--- src/rtl/vec_serializer_buf.sv ---
// Frame buffer: captures N_CH parallel words per accept, holds up to FRAMES frames,
// and streams each frame one word per handshake in forward or reversed channel order.
module vec_serializer_buf #(
    parameter int DATA_W = 8,
    parameter int N_CH   = 8,
    parameter int FRAMES = 2,
    localparam int IDX_W = $clog2(N_CH),
    localparam int CNT_W = $clog2(FRAMES + 1)
) (
    input  logic                     clk,
    input  logic                     rsta,
    input  logic                     flush,
    input  logic                     in_valid,
    output logic                     in_ready,
    input  logic [N_CH*DATA_W-1:0]   in_data,
    input  logic                     in_rev,
    output logic                     out_valid,
    input  logic                     out_ready,
    output logic [DATA_W-1:0]        out_data,
    output logic [IDX_W-1:0]         out_idx,
    output logic                     out_last,
    output logic [CNT_W-1:0]         frame_cnt
);

    localparam int PTR_W = (FRAMES > 1) ? $clog2(FRAMES) : 1;
    localparam logic [CNT_W-1:0] FRAMES_C = CNT_W'(FRAMES);
    localparam logic [CNT_W-1:0] ONE_C    = CNT_W'(1);
    localparam logic [IDX_W-1:0] LAST_POS = IDX_W'(N_CH - 1);
    localparam logic [PTR_W-1:0] PTR_LAST = PTR_W'(FRAMES - 1);

    typedef enum logic {S_IDLE, S_STREAM} state_t;

    logic [DATA_W-1:0] r_mem [FRAMES][N_CH];
    logic              r_rev [FRAMES];
    logic [PTR_W-1:0]  r_wr_ptr;
    logic [PTR_W-1:0]  r_rd_ptr;
    logic [IDX_W-1:0]  r_pos;
    logic [CNT_W-1:0]  r_cnt;
    state_t            r_state;

    logic              w_accept;
    logic              w_hs;
    logic              w_release;
    logic [IDX_W-1:0]  w_eff;
    logic [CNT_W-1:0]  w_cnt_nxt;
    state_t            w_state_nxt;

    // Handshakes are suppressed during flush so nothing is counted in that cycle.
    assign in_ready  = (r_cnt < FRAMES_C);
    assign frame_cnt = r_cnt;
    assign w_accept  = in_valid && in_ready && !flush;
    assign w_hs      = (r_state == S_STREAM) && out_ready && !flush;
    assign w_release = w_hs && (r_pos == LAST_POS);
    assign w_eff     = r_rev[r_rd_ptr] ? (LAST_POS - r_pos) : r_pos;

    always_comb begin
        w_cnt_nxt = r_cnt;
        if (w_accept && !w_release) begin
            w_cnt_nxt = r_cnt + ONE_C;
        end else if (!w_accept && w_release) begin
            w_cnt_nxt = r_cnt - ONE_C;
        end
    end

    always_ff @(posedge clk) begin
        if (w_accept) begin
            for (int k = 0; k < N_CH; k++) begin
                r_mem[r_wr_ptr][k] <= in_data[k*DATA_W +: DATA_W];
            end
            r_rev[r_wr_ptr] <= in_rev;
        end
    end

    always_ff @(posedge clk) begin
        if (rsta || flush) begin
            r_wr_ptr <= '0;
            r_rd_ptr <= '0;
            r_pos    <= '0;
            r_cnt    <= '0;
        end else begin
            r_cnt <= w_cnt_nxt;
            if (w_accept) begin
                r_wr_ptr <= (r_wr_ptr == PTR_LAST) ? '0 : r_wr_ptr + 1'b1;
            end
            if (w_release) begin
                r_pos    <= '0;
                r_rd_ptr <= (r_rd_ptr == PTR_LAST) ? '0 : r_rd_ptr + 1'b1;
            end else if (w_hs) begin
                r_pos <= r_pos + 1'b1;
            end
        end
    end

    always_ff @(posedge clk) begin
        if (rsta || flush) begin
            r_state <= S_IDLE;
        end else begin
            r_state <= w_state_nxt;
        end
    end

    always_comb begin
        w_state_nxt = r_state;
        out_valid   = 1'b0;
        out_data    = '0;
        out_idx     = '0;
        out_last    = 1'b0;
        case (r_state)
            S_IDLE: begin
                if (w_accept) begin
                    w_state_nxt = S_STREAM;
                end
            end
            S_STREAM: begin
                out_valid = 1'b1;
                out_data  = r_mem[r_rd_ptr][w_eff];
                out_idx   = w_eff;
                out_last  = (r_pos == LAST_POS);
                // Stay streaming when another frame is queued or arrives with this release.
                if (w_release && !w_accept && (r_cnt == ONE_C)) begin
                    w_state_nxt = S_IDLE;
                end
            end
            default: w_state_nxt = S_IDLE;
        endcase
    end

endmodule

--- config.mk ---
export PLATFORM = ihp-sg13g2
export DESIGN_NAME = vec_serializer_buf
export DESIGN_NICKNAME = d
export VERILOG_FILES = /design/src/rtl/vec_serializer_buf.sv
export SDC_FILE = /design/constraint.sdc
export NUM_CORES = 1
export LEC_CHECK = 0
export BUFFER_PORTS_ARGS = -buffer_cell sg13g2_buf_2
export CORE_UTILIZATION = 59
export CTS_CLUSTER_DIAMETER = 40
export DETAILED_ROUTE_END_ITERATION = 10
export GPL_ROUTABILITY_DRIVEN = 0
export PLACE_DENSITY = 0.83
export SYNTH_ARGS = -nofsm -noshare
export SYNTH_HDL_FRONTEND = slang
export SYNTH_SLANG_ARGS = --single-unit
--- constraint.sdc ---
create_clock -name clk -period 1.77 [get_ports clk]
set_clock_uncertainty 0.15 [all_clocks]
set_input_delay 0.177 -clock clk [delete_from_list [all_inputs] [get_ports clk]]
set_output_delay 0.177 -clock clk [all_outputs]
set_load 0.005 [all_outputs]
==> results.sh <==
export IMPL_status="finished with violations"
export IMPL_violations="fanout limit, setup timing"
export IMPL_start_util_pct=60.0
export IMPL_cts_tree="done"
export IMPL_ys_warnings_count=1
export IMPL_antenna_found_initial=0
export IMPL_coreArea_sq_mm=0.0219
export IMPL_drcViolationCount=0
export IMPL_drv_cap=0
export IMPL_ys_types=30
export IMPL_fin_crit_ns=2.11
export IMPL_fin_crit_sh_pct=119
export IMPL_slew_viol_final=0
export IMPL_grt_pass1_wl_microns=46200
export IMPL_worstSetupStartpointType="flop"
export IMPL_cts_root_buf="buf_8"
export IMPL_seq_area_frac_synth_pct=51.7
export IMPL_finalNonFillerCells=1008
export IMPL_num_fill_cells=650
export IMPL_r2r_start="frame_cnt[1]"
export IMPL_drt_total_wl_microns=31000
export IMPL_critPathKind="reg2out"
export IMPL_synth_xor_area_share_pct=1.32
export IMPL_dpl_cell_area_sq_mm=0.0152
export IMPL_die_h_microns=184
export IMPL_portBuffers=85
export IMPL_preCtsSetupSlack_ns=-0.0202
export IMPL_synth_comb_area_leader="multiplexers"
export IMPL_drive_gt1_share_pct=20.3
export IMPL_tightest_slew_ns=0.364
export IMPL_endpoint_kind="primary output"
export IMPL_multiInputGateArea_sq_mm=0.00588
export IMPL_setup_viol=8
export IMPL_crit_chain="mux2_2 > buf_8 > buf_16 > buf_16 > buf_16 > buf_1 > mux2_1 > a22oi_1 > inv_1 > nor4_2 > nand4_1 > buf_2"
export IMPL_ys_ff_latch=139
export IMPL_antennaDiodeCount=0
export IMPL_num_vias=6239
export IMPL_syn_area_sq_mm=0.0132
export IMPL_final_cell_area_sq_mm=0.0185
export IMPL_syn_inst=602
export IMPL_finalNetCount=1069
export IMPL_setup_slack_ns=-0.338
export IMPL_synth_avg_cell_area_sq_um=21.9
export IMPL_slew_limit_headroom_pct=85.5
export IMPL_max_stage_delay_ns=0.21
export IMPL_timing_rr_end="r_mem[0][56]"
export IMPL_grt_setup_unrepaired="yes"
export IMPL_reg2reg_depth=7
export IMPL_yosys_area_top_type="dfrbpq_1"
export IMPL_syn_to_final_growth_pct=40.2
export IMPL_synth_top_area_share_pct=51.7
export IMPL_synthFlopType="dfrbpq_1"
export IMPL_dpl_cell_count=857
export IMPL_wl_metal3_microns=12300
export IMPL_arrival_ns=1.78
export IMPL_vias_per_cell=6.19
export IMPL_antenna_left=0
export IMPL_synth_compound_area_share_pct=4.53
export IMPL_wl_per_cell_microns=30.7
export IMPL_finalHoldViolCount=0
export IMPL_die_area_sq_mm=0.0340
export IMPL_rows=39
export IMPL_first_pass_iters=5
export IMPL_route_layer_metal2_wl_microns=16300
export IMPL_critPathMostFrequentCell="buf_16"
export IMPL_hold_class="reg2reg"
export IMPL_clk_pin_slew_ns=0.03
export IMPL_whs_ns=0.170
export IMPL_h_tree_depth=5
export IMPL_grt_total_usage_pct=12.1
export IMPL_cts_made_buffers=49
export IMPL_clockBufferDepth=3
export IMPL_metal4_wirelength_microns=2320
export IMPL_grt_max_degree=17
export IMPL_nWellTaps=0
export IMPL_ir_drop_mv=2.95
export IMPL_overflow=0
export IMPL_holdPathStages=1
export IMPL_io_pins=86
export IMPL_hp_start="r_mem[1][48]"
export IMPL_cts_sinks=139
export IMPL_synth_simple_area_share_pct=9.81
export IMPL_synth_area_leaders="dfrbpq_1 52%, mux2_1 23%, mux4_1 5.2%"
export IMPL_path_max_fanout=7
export IMPL_drv_fanout=1
export IMPL_dp_hpwl_microns=19900
export IMPL_cp_required_ns=1.44
export IMPL_clock_latency_ns=0.36
export IMPL_grt_pass1_vias=6256
export IMPL_regArea_sq_mm=0.00682
export IMPL_die_w_microns=184
export IMPL_power_mw=10.9
export IMPL_synthMuxAreaShare_pct=28.2
export IMPL_drt_iter0_markers=434
export IMPL_hold_path_end="r_mem[1][48]"
export IMPL_p_leak_nw=415
export IMPL_rrSetupSlack_ns=0.08
export IMPL_max_clock_freq_ghz=0.474
export IMPL_power_density_mw_per_mm2=590
export IMPL_final_cell_mix="166 x mux2_1, 139 x tiehi, 135 x dfrbpq_1"
export IMPL_final_common_cell="mux2_1"
export IMPL_slowest_stage="mux2_2"
metal layers:
layer,GRT usage [%],up-vias,part of all wire [%]
Metal1,-,2971,-
Metal2,32.4,2911,53
Metal3,17.0,349,40
Metal4,0.649,8,7.5
Metal5,0,-,0.26
area by class of cell:
| class | count | area share, % |
|---|---|---|
| Inverter | 10 | 0.334 |
| Multi-Input combinational cell | 406 | 31.8 |
| Clock buffer | 49 | 8.15 |
| Clock inverter | 11 | 0.324 |
| Tie cell | 139 | 5.46 |
| Timing Repair Buffer | 254 | 17.0 |
| Sequential cell | 139 | 36.9 |
kinds of logic after synthesis:
logic type / Yosys count
muxes: 185
and+or+nand+nor: 150
DFF: 139
AOI/OAI and AO/OA: 59
buffers and inverters: 56
xor gates and xnor gates: 12
other: 1
flip-flops by register name, summed over array words and instances, names as in the netlist, named ones only:
signal and flops:
r_rd_ptr 1, r_state 1, r_mem 128, frame_cnt 2
r_wr_ptr 1, r_pos 3, r_rev 2
worst max-delay path, delay by kind of cell (launching register included):
family | cells | cell delay, ns
simple gates | 2 | 0.24
mux | 2 | 0.34
compound gates | 1 | 0.09
flops | 1 | 0.19
buf+inv | 7 | 0.56
synth_stat cells (9+ instances only):
library cell	n
buf_4	15
nand4_1	11
a21oi_1	20
nand2b_1	9
nor3_1	16
mux4_1	18
buf_1	12
o21ai_1	12
nand2_1	46
buf_2	16
a22oi_1	22
dfrbpq_1	139
nor2_1	19
nand3_1	12
and2_1	11
inv_1	10
mux2_1	167
through the flow:
step           utilization, %  TNS [ns]
2_1_floorplan               -         0
3_3_place_gp             69.1   -0.0332
3_5_place_dp             69.1   -0.0390
4_1_cts                  83.4     -1.58
5_1_grt                  84.2     -2.89
6_report                 84.2     -2.17
report_power, final:
group	internal [mW]	switching, mW
combinational	0.991	0.566
clock	2.69	1.18
sequential	5.10	0.370
total	8.79	2.11
worst max path at each step:
| stage | from | to | slack, ns | depth (start not counted) |
|---|---|---|---|---|
| global route | flop | out_data[1] | -0.48 | 12 |
| CTS | flop | out_data[0] | -0.24 | 10 |
| finish | flop | out_data[1] | -0.34 | 12 |
| global placement | r_rev[1] | out_data[2] | -0.03 | 8 |
| floorplan | flop | out_data[1] | 0.28 | 9 |
| detailed placement | r_rev[1] | out_data[4] | -0.02 | 9 |
repair_timing:
item                                    CTS  global route
endpoints found under the setup margin    8             8
hold buffers                             69             0
pin swaps                                14            10
setup buffers                            15             9
resized for setup                        49            14
hold endpoints to repair                139             0
Power figures use the tool's default switching activity.
